===== src/rtl/isa_pkg.sv =====
`default_nettype none
// ============================================================================
//  Module      : isa_pkg
//  Description : Shared instruction-set definitions: op enum, 17-bit opcode
//                patterns and instruction-word field positions. Imported by
//                both the encoder (producer) and the decode stage (consumer).
//  Revision    : 1.0 - initial release
// ============================================================================
package isa_pkg;

    // Symbolic operations as presented on the request interface
    typedef enum logic [2:0] {
        OP_LDI = 3'd0,
        OP_MOV = 3'd1,
        OP_CLR = 3'd2,
        OP_SET = 3'd3,
        OP_CPY = 3'd4,
        OP_ADD = 3'd5,
        OP_IDX = 3'd6,
        OP_ILL = 3'd7
    } op_e;

    // Fill-level state of the instruction memory loader
    typedef enum logic [1:0] {
        ST_EMPTY = 2'd0,
        ST_FILL  = 2'd1,
        ST_FULL  = 2'd2
    } fill_state_e;

    // Field bit positions within the 32-bit instruction word
    localparam int TARGET_MSB = 31;
    localparam int TARGET_LSB = 27;
    localparam int SRC_A_MSB  = 26;
    localparam int SRC_A_LSB  = 22;
    localparam int SRC_B_MSB  = 21;
    localparam int SRC_B_LSB  = 17;
    localparam int OPC_W      = 17;

    // Opcode patterns occupying bits [16:0]
    localparam logic [OPC_W-1:0] OPC_LDI = 17'b10000000010101010;
    localparam logic [OPC_W-1:0] OPC_MOV = 17'b10000001101010101;
    localparam logic [OPC_W-1:0] OPC_CLR = 17'b10000010011011011;
    localparam logic [OPC_W-1:0] OPC_SET = 17'b10000011111111111;
    localparam logic [OPC_W-1:0] OPC_CPY = 17'b10000100101101101;
    localparam logic [OPC_W-1:0] OPC_ADD = 17'b10000101101111100;
    localparam logic [OPC_W-1:0] OPC_IDX = 17'b10001011010101010;

endpackage : isa_pkg
`default_nettype wire


===== src/rtl/instr_field_packer.sv =====
`default_nettype none
// ============================================================================
//  Module      : instr_field_packer
//  Description : Combinational packer mapping an op and its operand fields
//                to the masked 32-bit instruction word, plus a legal flag.
//  Revision    : 1.0 - initial release
// ============================================================================
module instr_field_packer
    import isa_pkg::*;
(
    input  logic [2:0]  op,
    input  logic [4:0]  target,
    input  logic [4:0]  src_a,
    input  logic [4:0]  src_b,
    output logic [31:0] word,
    output logic        legal
);

    logic [OPC_W-1:0] w_opcode;
    logic [4:0]       w_src_a;
    logic [4:0]       w_src_b;

    // Select opcode pattern and apply per-op operand masking
    always_comb begin
        w_opcode = '0;
        w_src_a  = src_a;
        w_src_b  = 5'd0;          // only ADD carries operand B
        legal    = 1'b1;
        case (op_e'(op))
            OP_LDI: w_opcode = OPC_LDI;
            OP_MOV: w_opcode = OPC_MOV;
            OP_CLR: begin
                w_opcode = OPC_CLR;
                w_src_a  = 5'd0;  // CLR has no operands at all
            end
            OP_SET: w_opcode = OPC_SET;
            OP_CPY: w_opcode = OPC_CPY;
            OP_ADD: begin
                w_opcode = OPC_ADD;
                w_src_b  = src_b;
            end
            OP_IDX: w_opcode = OPC_IDX;
            default: begin
                legal   = 1'b0;
                w_src_a = 5'd0;
            end
        endcase
        word = '0;
        word[TARGET_MSB:TARGET_LSB] = target;
        word[SRC_A_MSB:SRC_A_LSB]   = w_src_a;
        word[SRC_B_MSB:SRC_B_LSB]   = w_src_b;
        word[OPC_W-1:0]             = w_opcode;
    end

endmodule : instr_field_packer
`default_nettype wire


===== src/rtl/instruction_encoder.sv =====
`default_nettype none
// ============================================================================
//  Module      : instruction_encoder
//  Description : Accepts symbolic instruction requests on a valid/ready
//                handshake, encodes them and writes them sequentially into
//                the instruction memory, tracking the fill level.
//  Revision    : 1.0 - initial release
// ============================================================================
module instruction_encoder
    import isa_pkg::*;
#(
    parameter int DEPTH = 32
) (
    input  logic        clk,
    input  logic        reset,
    input  logic        req_valid,
    output logic        req_ready,
    input  logic [2:0]  req_op,
    input  logic [4:0]  req_target,
    input  logic [4:0]  req_src_a,
    input  logic [4:0]  req_src_b,
    input  logic        flush,
    output logic        mem_we,
    output logic [4:0]  mem_addr,
    output logic [31:0] mem_wdata,
    output logic [5:0]  wr_count,
    output logic        full,
    output logic        err_illegal
);

    localparam logic [5:0] C_DEPTH      = 6'(DEPTH);
    localparam logic [5:0] C_DEPTH_LAST = 6'(DEPTH - 1);

    fill_state_e state;
    fill_state_e next_state;
    logic [4:0]  wp;
    logic [31:0] packed_word;
    logic        packed_legal;
    logic        accept;
    logic        write_ok;
    logic        last_slot;

    instr_field_packer u_packer (
        .op     (req_op),
        .target (req_target),
        .src_a  (req_src_a),
        .src_b  (req_src_b),
        .word   (packed_word),
        .legal  (packed_legal)
    );

    // Handshake depends only on state, flush and reset (never on req_valid)
    assign req_ready = (state != ST_FULL) && !flush && reset;
    assign full      = (state == ST_FULL);
    assign accept    = req_valid && req_ready;
    assign write_ok  = accept && packed_legal;
    assign last_slot = (wr_count == C_DEPTH_LAST);

    // Next-state logic for the fill-level FSM
    always_comb begin
        next_state = state;
        if (flush) begin
            next_state = ST_EMPTY;
        end else if (write_ok) begin
            next_state = last_slot ? ST_FULL : ST_FILL;
        end
    end

    // State register
    always_ff @(posedge clk) begin
        if (!reset) begin
            state <= ST_EMPTY;
        end else begin
            state <= next_state;
        end
    end

    // Write pointer, counter and registered memory-write outputs
    always_ff @(posedge clk) begin
        if (!reset) begin
            wp          <= 5'd0;
            wr_count    <= 6'd0;
            mem_we      <= 1'b0;
            mem_addr    <= 5'd0;
            mem_wdata   <= 32'd0;
            err_illegal <= 1'b0;
        end else begin
            mem_we      <= 1'b0;
            err_illegal <= 1'b0;
            if (flush) begin
                wp       <= 5'd0;
                wr_count <= 6'd0;
            end else if (write_ok) begin
                mem_we    <= 1'b1;
                mem_addr  <= wp;
                mem_wdata <= packed_word;
                wp        <= last_slot ? 5'd0 : wp + 5'd1;
                wr_count  <= wr_count + 6'd1;
            end else if (accept) begin
                err_illegal <= 1'b1;
            end
        end
    end

    // Fill count can never exceed the memory depth
    always_ff @(posedge clk) begin
        if (reset) begin
            assert (wr_count <= C_DEPTH);
        end
    end

endmodule : instruction_encoder
`default_nettype wire


===== config.mk =====
export PLATFORM = asap7
export DESIGN_NAME = instruction_encoder
export DESIGN_NICKNAME = d
export VERILOG_FILES = /design/src/rtl/isa_pkg.sv /design/src/rtl/instr_field_packer.sv /design/src/rtl/instruction_encoder.sv
export SDC_FILE = /design/constraint.sdc
export NUM_CORES = 1
export LEC_CHECK = 0
export BUFFER_PORTS_ARGS = -buffer_cell BUFx2_ASAP7_75t_R
export CAP_MARGIN = 20
export CORE_MARGIN = 1.2
export CORE_UTILIZATION = 57
export CORNER = BC
export CTS_BUF_LIST = BUFx4_ASAP7_75t_R BUFx8_ASAP7_75t_R BUFx16f_ASAP7_75t_R
export CTS_CLUSTER_DIAMETER = 50
export DETAILED_ROUTE_END_ITERATION = 8
export PLACE_DENSITY = 0.87
export SLEW_MARGIN = 20
export SYNTH_ARGS = -nofsm -noshare
export SYNTH_HDL_FRONTEND = slang
export SYNTH_SLANG_ARGS = --single-unit
export TNS_END_PERCENT = 5

===== constraint.sdc =====
# times in ps, capacitances in fF
create_clock -name clk -period 320 [get_ports clk]
set_input_delay 32 -clock clk [delete_from_list [all_inputs] [get_ports clk]]
set_output_delay 32 -clock clk [all_outputs]
set_load 2 [all_outputs]

==> metrics.yaml, run 1 <==
area_delta_synth_final_pct: 19.9
dpl.hpwl_um: 430
setup.worst_path.start_class: "register"
insertedDiodeCount: 0
cpMostUsedCell: "OA21x2"
synth-main-ff-cell: "DFFHQNx1"
regArea_um2: 13.7
reg2reg_depth: 6
htree_levels: 2
ctsResizeCount: 0
r2r_end: "mem_addr[0]$_SDFFE_PN0P_"
maxCapViolCount: 0
ys_top_cells_by_area: "DFFHQNx1 45%, INVx1 7.0%, AND2x2 6.3%, OA21x2 6.0%, OA211x2 5.3%"
cts_setup_buffers: 0
crit_buf_inv: 2
clkTransAtPathRegs_ps: 19
grt_max_degree: 34
wl_um: 563
routedWlPerCell_um: 1.58
cpMaxStageDelayCell: "INVx2"
cts_tree: "built"
fmax_ghz: 4.08
final_nets: 325
first_iter_violations: 56
synth.top_cell.area_share_pct: 44.9
hold_viol: 0
die_w_um: 9.72
overflow: 0
drc_errors: 0
start_util_pct: 60.1
crit_type: "register to register"
multi_input_area_um2: 12.8
port_buffers: 65
design_area_um2: 36.6
dpl-instance-area_um2: 35.3
min_from: "reset"
slowest_delay_ps: 59
ant_nets: 0
grt_pass1_vias: 2026
finalNonFillerCells: 356
yosys-top-cells-count: "49 x INVx1, 47 x DFFHQNx1, 22 x AND2x2"
setup_viol: 0
ys_seq_area_share_pct: 44.9
yosysMostFrequentCell: "INVx1"
core_area_um2: 50.8
synth_cells: 241
synth-seq-cells: 47
placed_cells: 343
holdPathEnd: "mem_wdata[12]$_SDFFE_PN0P_"
worst_ep_required_time_ps: 356
ys_types: 31
status: "completed"
path_cells: "INVx1 > AO211x2 > OR3x2 > INVx2 > OA21x2 > OA21x2"
rsz0062_at_grt: "no"
power_density_mw_per_mm2: 11600
min_period_ps: 245
grt_pass1_wl_um: 926
finalClockSkew_ps: 1.95
avgViaCountPerCell: 6.15
fin_tns_setup_ps: 0
fillers: 268
synth_area_per_cell_um2: 0.127
cts_buffers: 5
arrival_ps: 281
dr.pass1.iters: 4
yosysTopAreaCell: "DFFHQNx1"
cts_buffer_depth: 2
clk_latency_ps: 42
drt-m2-wl_um: 223
reg2reg_setup_slack_ps: 75
relSlewSlack_pct: 71.1
globalplace.congestion: 0.522
yosys_warnings: 1
worst_hold_path_type: "input port to register"
path_max_fanout: 33
drive_above_1_share_pct: 50.3
wl_m4_um: 57
ios: 69
crit-reg2reg-launch: "state[1]$_SDFFE_PP0P_"
synth_area_um2: 30.5
clock-sinks: 47
gr-usage-all-layers_pct: 7.41
finalCritPeriodShare_pct: 76.5
ir_drop_mv: 2.39
die_area_um2: 94.5
end_kind: "register"
die_h_um: 9.72
hold-path-cell-count: 3
vias: 2189
critPathTopFamily: "buffers and inverters"
leakagePower_nw: 23.7
rows: 26
wl_m3_um: 243
async_reset_ff_share_pct: 0
worstMarginPinSlew_ps: 92.6
finalMaxSlewViolations: 0
root_buffer: "BUFx4"
## cell type report
class                           count  area share [%]
Sequential cell                    47            37.4
Multi-Input combinational cell    123            34.9
Timing Repair Buffer               71            14.2
Inverter                           52            6.37
Tap cell                           52            4.14
Clock buffer                        8            2.63
Tie cell                            3           0.358
## state kept, by name, indices dropped and copies added (netlist names)
name / flops
wr_count: 6
wp: 5
mem_wdata: 27
mem_we: 1
err_illegal: 1
mem_addr: 5
state: 2
## worst max path at each step
stage	startpoint	end	slack [ps]	cells past startpoint
global route	state[1]$_SDFFE_PP0P_	mem_addr[0]$_SDFFE_PN0P_	66	6
detailed placement	req_op[1]	mem_wdata[5]$_SDFFE_PN0P_	61	6
finish	state[1]$_SDFFE_PP0P_	mem_addr[0]$_SDFFE_PN0P_	75	6
global placement	req_op[1]	mem_wdata[5]$_SDFFE_PN0P_	63	6
floorplan	wr_count[0]$_SDFFE_PP0P_	wr_count[5]$_SDFFE_PP0P_	142	5
CTS	state[1]$_SDFFE_PP0P_	mem_wdata[24]$_SDFFE_PN0P_	77	6
## where the power goes
part           switching (mW)  internal, mW
registers             0.00263         0.229
clock network          0.0687        0.0729
logic                  0.0280        0.0248
total                  0.0993         0.327
## through the flow
stage	worst slack, ps	power [mW]	utilization [%]	hold slack [ps]
final	75.1	0.426	72.1	4.90
after global routing	65.8	0.435	72.1	4.79
after CTS	76.8	0.426	71.5	0.0421
after detailed placement	61.4	0.292	69.5	42.4
after global placement	62.9	0.292	69.5	42.0
after floorplan	142	0.280	-	34.6
## worst reg2reg max path, delay by kind of cell (launching register included)
| kind | cells | stage delay (ps) |
|---|---|---|
| DFF | 1 | 38 |
| buffers and inverters | 2 | 72 |
| and+or+nand+nor | 1 | 58 |
| AOI/OAI and AO/OA | 3 | 71 |
## kinds of logic after synthesis
family	synth area share, %
flip-flops	44.9
other	0.143
XOR/XNOR	3.20
AO/OA/AOI/OAI	17.6
buffers and inverters	13.2
AND/OR/NAND/NOR	21.0
## cells in the final DEF (no fill, tap or decap), types with 2 or more instances in the layout
master,count
OR4x1,2
BUFx4,6
INVx1,49
AND3x1,14
AND3x2,2
AND2x2,22
OA21x2,18
NAND2x1,6
OR2x2,7
OA211x2,14
AND4x1,3
TIELOx1,3
OR3x1,6
BUFx2,70
DFFHQNx1,47
BUFx8,2
NOR3x1,2
INVx2,2
NOR2x1,4
XNOR2x2,5
OAI21x1,4
AO32x1,7
## routing by layer
| layer | vias up | part of all wire [%] | GRT usage (%) |
|---|---|---|---|
| M1 | 887 | - | - |
| M2 | 1114 | 40 | 17.1 |
| M3 | 146 | 43 | 12.6 |
| M4 | 42 | 10 | 3.02 |
| M5 | 0 | 6.7 | 3.78 |
| M6 | 0 | 0 | 0 |
| M7 | - | 0 | 0 |
## what timing repair did
action | CTS | global route
hold buffers | 1 | 4
hold endpoints to repair | 1 | 4
setup endpoints to repair | 0 | 0
Power figures use the tool's default switching activity.
==> inputs of run 2 (changes only) <==
--- a/config.mk
+++ b/config.mk
@@ -8,12 +8,12 @@
 export BUFFER_PORTS_ARGS = -buffer_cell BUFx2_ASAP7_75t_R
 export CAP_MARGIN = 20
 export CORE_MARGIN = 1.2
-export CORE_UTILIZATION = 57
+export CORE_UTILIZATION = 47
 export CORNER = BC
 export CTS_BUF_LIST = BUFx4_ASAP7_75t_R BUFx8_ASAP7_75t_R BUFx16f_ASAP7_75t_R
 export CTS_CLUSTER_DIAMETER = 50
 export DETAILED_ROUTE_END_ITERATION = 8
-export PLACE_DENSITY = 0.87
+export PLACE_DENSITY = 0.77
 export SLEW_MARGIN = 20
 export SYNTH_ARGS = -nofsm -noshare
 export SYNTH_HDL_FRONTEND = slang
==> constraint.sdc (replaced) <==
# times in ps, capacitances in fF
create_clock -name clk -period 207 [get_ports clk]
set_input_delay 20.7 -clock clk [delete_from_list [all_inputs] [get_ports clk]]
set_output_delay 20.7 -clock clk [all_outputs]
set_load 2 [all_outputs]
==> run 2 against run 1 <==
Against the previous run: die area is 16% higher; sequential cell count unchanged; sequential share of layout area fell by 1.4 points; routed wire length increased by 4.4%; via count rose by 1.3%; critical path depth did not move; register-to-register slack got worse by 59 ps; first-iteration DRC count decreased by 34%; worst hold slack improved by 1.5 ps; core utilization shrank 11 points; non-clock buffer count grew 19; critical endpoint is now mem_wdata[5]$_SDFFE_PN0P_.
==> metrics.yaml, run 2 (same netlist as run 1, synthesis figures left out) <==
grt_max_degree: 33  # was 34
endpoint: "mem_wdata[5]$_SDFFE_PN0P_"  # was mem_addr[0]$_SDFFE_PN0P_
setup.worst_path.start_class: "register"  # unchanged
min_period_ps: 191  # was 245 ps
cts_buffer_depth: 2  # unchanged
globalplace.congestion: 0.527  # was 0.522
mostFrequentLayoutCells: "82 x BUFx2, 49 x INVx1, 47 x DFFHQNx1"  # was 70 x BUFx2, 49 x INVx1, 47 x DFFHQNx1
ir_drop_mv: 4.34  # was 2.39 mV
insertedDiodeCount: 0  # unchanged
dr.pass1.iters: 3  # was 4
die_h_um: 10.5  # was 9.72 um
vias: 2217  # was 2,189
fillers: 347  # was 268
finalClockSkew_ps: 2.74  # was 1.95 ps
final_common_cell: "BUFx2"  # unchanged
clkTransAtPathRegs_ps: 21  # was 19 ps
path_max_fanout: 27  # was 33
port_buffers: 65  # unchanged
wl_m4_um: 49  # was 57 um
placed_cells: 356  # was 343
area_delta_synth_final_pct: 24.6  # was 19.9%
reg2reg_depth: 6  # unchanged
dpl.hpwl_um: 435  # was 430 um
final_util_pct: 60.8  # was 72.1%
hold_viol: 0  # unchanged
overflow: 0  # unchanged
regArea_um2: 13.7  # unchanged
relSlewSlack_pct: 76.5  # was 71.1%
core_area_um2: 62.6  # was 50.8 um2
multi_input_area_um2: 12.8  # unchanged
wl_m3_um: 264  # was 243 um
fin_tns_setup_ps: 0  # unchanged
rows: 29  # was 26
drive_above_1_share_pct: 53.3  # was 50.3%
die_w_um: 10.5  # was 9.72 um
crit-reg2reg-launch: "state[1]$_SDFFE_PP0P_"  # unchanged
reg2reg_setup_slack_ps: 16  # was 75 ps
fmax_ghz: 5.25  # was 4.08 GHz
avgViaCountPerCell: 5.82  # was 6.15
clk_latency_ps: 43  # was 42 ps
drt-m2-wl_um: 234  # was 223 um
leakagePower_nw: 24.7  # was 23.7 nW
final_nets: 344  # was 325
die_area_um2: 109  # was 94.5 um2
root_buffer: "BUFx4"  # unchanged
ctsResizeCount: 0  # unchanged
wl_um: 588  # was 563 um
setup_viol: 0  # unchanged
largest_register_ffs: 27  # unchanged
routedWlPerCell_um: 1.54  # was 1.58 um
cts_buffers: 5  # unchanged
crit_type: "register to register"  # unchanged
finalCritPeriodShare_pct: 92.1  # was 76.5%
arrival_ps: 226  # was 281 ps
first_iter_violations: 37  # was 56
rsz0062_at_grt: "no"  # unchanged
grt_pass1_wl_um: 942  # was 926 um
top_regs: "mem_wdata (27), wr_count (6)"  # unchanged
largest_register: "mem_wdata"  # unchanged
clock-sinks: 47  # unchanged
grt_pass1_vias: 2050  # was 2,026
crit_start: "state[1]$_SDFFE_PP0P_"  # unchanged
cts_tree: "built"  # unchanged
power_density_mw_per_mm2: 16800  # was 11,600 mW/mm2
finalMaxSlewViolations: 0  # unchanged
end_kind: "register"  # unchanged
start_util_pct: 48.8  # was 60.1%
maxCapViolCount: 0  # unchanged
drc_errors: 0  # unchanged
r2r_end: "mem_wdata[5]$_SDFFE_PN0P_"  # was mem_addr[0]$_SDFFE_PN0P_
ant_nets: 0  # unchanged
worst_hold_path_type: "input port to register"  # unchanged
worst_ep_required_time_ps: 243  # was 356 ps
gr-usage-all-layers_pct: 6.60  # was 7.41%
htree_levels: 2  # unchanged
ios: 69  # unchanged
finalNonFillerCells: 381  # was 356
status: "completed"  # unchanged
worstMarginPinSlew_ps: 75.0  # was 92.6 ps
run 2: cell types whose count changed in the layout (fill, tap and decap cells not counted):
cell   previous run  this run
BUFx8             2         0
INVx3             1         3
BUFx3             1         8
BUFx2            70        82
run 2: power by group:
part | total (mW) | internal (mW) | leakage [nW] | switching (mW)
Sequential | 0.358 | 0.354 | 7.72 | 0.00401
Clock | 0.190 | 0.0749 | 0.554 | 0.115
Combinational | 0.0900 | 0.0448 | 16.4 | 0.0452
Total | 0.638 | 0.473 | 24.7 | 0.164
run 2: cell type report:
cell class | count | area share, %
Clock buffer | 6 | 1.61
Clock inverter | 2 | 0.383
Inverter | 52 | 6.13
Multi-Input combinational cell | 123 | 33.6
Sequential cell | 47 | 36.0
Tap cell | 58 | 4.44
Tie cell | 3 | 0.345
Timing Repair Buffer | 90 | 17.5
run 2: worst max-delay path, cell delays in order (launching register included):
cell and delay [ps]:
DFFHQNx1 38, INVx1 11, AO211x2 22, OR3x2 30
INVx2 36, AND3x1 27, OA21x2 16
run 2: how the worst min path moves through the flow:
stage / cells past startpoint / endpoint / slack (ps) / from
2_1_floorplan: 1 / mem_wdata[17]$_SDFFE_PN0P_ / 23 / req_src_b[0]
3_3_place_gp: 2 / mem_wdata[17]$_SDFFE_PN0P_ / 35 / req_src_b[0]
3_5_place_dp: 2 / mem_wdata[20]$_SDFFE_PN0P_ / 35 / req_src_b[3]
4_1_cts: 4 / mem_wdata[12]$_SDFFE_PN0P_ / 5 / reset
5_1_grt: 3 / err_illegal$_SDFF_PP0_ / 6 / req_op[0]
6_report: 4 / mem_wdata[12]$_SDFFE_PN0P_ / 6 / reset
run 2: per-layer routing:
metal	GRT usage (%)	up-vias	share of wire (%)
M1	-	924	-
M3	12.2	122	45
M2	14.5	1127	40
M5	3.07	0	6.8
M6	0	0	0
M4	2.67	44	8.3
M7	0	-	0
run 2: stage by stage:
step	hold WS [ps]	setup WS [ps]	cell area, um2	total power, mW
2_1_floorplan	23.3	29.4	30.6	0.433
3_3_place_gp	35.1	16.5	36.1	0.455
3_5_place_dp	35.2	14.5	36.1	0.455
4_1_cts	5.43	17.8	38.1	0.641
5_1_grt	5.93	9.47	38.1	0.653
6_report	6.40	16.4	38.1	0.638
run 2: repair_timing:
| action | 4_1_cts | 5_1_grt |
|---|---|---|
| hold buffers | 17 | 0 |
| setup buffers | 0 | 0 |
| endpoints found under the hold margin | 13 | 0 |
==> inputs of run 3 (changes only) <==
--- a/config.mk
+++ b/config.mk
@@ -14,6 +14,7 @@
 export CTS_CLUSTER_DIAMETER = 50
 export DETAILED_ROUTE_END_ITERATION = 8
 export PLACE_DENSITY = 0.77
+export RECOVER_POWER = 50
 export SLEW_MARGIN = 20
 export SYNTH_ARGS = -nofsm -noshare
 export SYNTH_HDL_FRONTEND = slang
==> run 3 against run 2 <==
Against the previous run: total power barely moved; first-iteration DRC count unchanged; register-to-register slack better by 3 ps; non-clock buffer count stayed put; critical path depth did not move; sequential cell count unchanged; final cell count did not move; sequential share of layout area hardly changed; sequential power barely moved; fmax up 1.5%; worst hold slack unchanged.
==> metrics.yaml, run 3 (same netlist as run 1, synthesis figures left out) <==
grt_max_degree: 33  # unchanged
grt_pass1_vias: 2050  # unchanged
power_density_mw_per_mm2: 16800  # about the same
slowest_delay_ps: 38  # about the same
worst_ep_required_time_ps: 243  # about the same
ios: 69  # unchanged
rsz0062_at_grt: "no"  # unchanged
final_common_cell: "BUFx2"  # unchanged
insertedDiodeCount: 0  # unchanged
overflow: 0  # unchanged
maxCapViolCount: 0  # unchanged
grt_pass1_wl_um: 942  # unchanged
die_w_um: 10.5  # unchanged
ant_nets: 0  # unchanged
port_buffers: 65  # unchanged
gr-usage-all-layers_pct: 6.60  # unchanged
htree_levels: 2  # unchanged
clkTransAtPathRegs_ps: 21  # about the same
clk_latency_ps: 43  # about the same
cts_buffers: 5  # unchanged
status: "completed"  # unchanged
root_buffer: "BUFx4"  # unchanged
cts_buffer_depth: 2  # unchanged
finalClockSkew_ps: 2.74  # unchanged
pwr-share-comb_pct: 14.1  # about the same
fillers: 348  # was 347
seq_power_share_pct: 56.1  # about the same
pwr-share-clk_pct: 29.8  # about the same
largest_register: "mem_wdata"  # unchanged
dr.pass1.iters: 3  # unchanged
regArea_um2: 13.7  # unchanged
switching_power_mw: 0.164  # about the same
fin_tns_setup_ps: 0  # unchanged
globalplace.congestion: 0.527  # unchanged
setup_viol: 0  # unchanged
core_area_um2: 62.6  # unchanged
rows: 29  # unchanged
mostFrequentLayoutCells: "82 x BUFx2, 50 x INVx1, 47 x DFFHQNx1"  # was 82 x BUFx2, 49 x INVx1, 47 x DFFHQNx1
cts_setup_buffers: 0  # unchanged
min_period_ps: 188  # was 191 ps
clock-sinks: 47  # unchanged
cts_tree: "built"  # unchanged
relSlewSlack_pct: 76.5  # about the same
top_regs: "mem_wdata (27), wr_count (6)"  # unchanged
worstMarginPinSlew_ps: 75.0  # about the same
crit_type: "register to register"  # unchanged
drc_errors: 0  # unchanged
die_h_um: 10.5  # unchanged
final_util_pct: 60.8  # about the same
power.internal_mw: 0.473  # about the same
fmax_ghz: 5.33  # was 5.25 GHz
area_delta_synth_final_pct: 24.5  # was 24.6%
finalCritPeriodShare_pct: 90.7  # was 92.1%
end_kind: "register"  # unchanged
finalMaxSlewViolations: 0  # unchanged
setup.worst_path.start_class: "register"  # unchanged
arrival_ps: 224  # was 226 ps
wl_um: 588  # unchanged
sw_frac_of_total_pct: 25.7  # was 25.8%
die_area_um2: 109  # unchanged
cpMaxStageDelayCell: "DFFHQNx1"  # unchanged
path_max_fanout: 27  # unchanged
drive_above_1_share_pct: 52.9  # was 53.3%
multi_input_area_um2: 12.8  # unchanged
largest_register_ffs: 27  # unchanged
final_nets: 344  # unchanged
vias: 2217  # unchanged
start_util_pct: 48.8  # unchanged
routedWlPerCell_um: 1.54  # unchanged
path_cells: "INVx1 > AO211x2 > OR3x2 > INVx2 > AND3x1 > OA21x2"  # unchanged
ir_drop_mv: 4.34  # about the same
dpl.hpwl_um: 435  # unchanged
first_iter_violations: 37  # unchanged
avgViaCountPerCell: 5.82  # unchanged
leakagePower_nw: 24.7  # about the same
hold_viol: 0  # unchanged
worst_hold_path_type: "input port to register"  # unchanged
==> run 3: cell types whose count changed in the layout (fill, tap and decap cells not counted) <==
cell / before / now
INVx3: 3 / 2
INVx1: 49 / 50
==> run 3: power by group through the flow <==
stage          sequential [mW]  combinational, mW  clock [mW]
2_1_floorplan            0.371             0.0620           0
3_3_place_gp             0.372             0.0832           0
3_5_place_dp             0.372             0.0835           0
4_1_cts                  0.358             0.0907       0.192
5_1_grt                  0.358             0.0948       0.200
6_report                 0.358             0.0898       0.190
==> run 3: worst max-delay path, delay by kind of cell (launching register included) <==
kind	cells	cell delay (ps)
AOI/OAI and AO/OA	2	36
buffers and inverters	2	47
DFF	1	38
and+or+nand+nor	2	56
==> run 3: per-layer routing <==
metal | GRT usage (%) | wire length, um | vias to the layer above
M3 | 12.2 | 264 | 122
M1 | - | - | 924
M2 | 14.5 | 234 | 1127
M5 | 3.07 | 40 | 0
M4 | 2.67 | 49 | 44
M7 | 0 | 0 | -
M6 | 0 | 0 | 0
==> run 3: path summary, 6_finish.rpt <==
| check | from | to | slack (ps) | depth (start not counted) |
|---|---|---|---|---|
| setup / recovery | state[1]$_SDFFE_PP0P_ | mem_wdata[5]$_SDFFE_PN0P_ | 19 | 6 |
| hold / removal | reset | mem_wdata[12]$_SDFFE_PN0P_ | 6 | 4 |
| setup reg to reg | state[1]$_SDFFE_PP0P_ | mem_wdata[5]$_SDFFE_PN0P_ | 19 | 6 |
| hold reg to reg | mem_wdata[9]$_SDFFE_PN0P_ | mem_wdata[9]$_SDFFE_PN0P_ | 43 | 1 |
==> run 3: timing repair <==
item | CTS | global route
gates resized for setup | 0 | 0
endpoints found under the hold margin | 13 | 0
hold buffers | 17 | 0
==> run 3: cell type report <==
cell class	count	share of cell area (%)
Clock buffer	6	1.61
Clock inverter	2	0.383
Inverter	52	6.06
Multi-Input combinational cell	123	33.6
Sequential cell	47	36.0
Tap cell	58	4.45
Tie cell	3	0.345
Timing Repair Buffer	90	17.6
==> run 3: stage by stage <==
step	power (mW)	instances	worst slack [ps]	instance area (um2)	hold slack, ps
floorplan	0.433	243	29.4	30.6	23.3
global placement	0.455	356	16.5	36.1	35.1
detailed placement	0.455	356	14.5	36.1	35.2
CTS	0.641	381	17.8	38.1	5.43
global route	0.653	381	12.3	38.0	5.95
finish	0.637	381	19.3	38.0	6.40
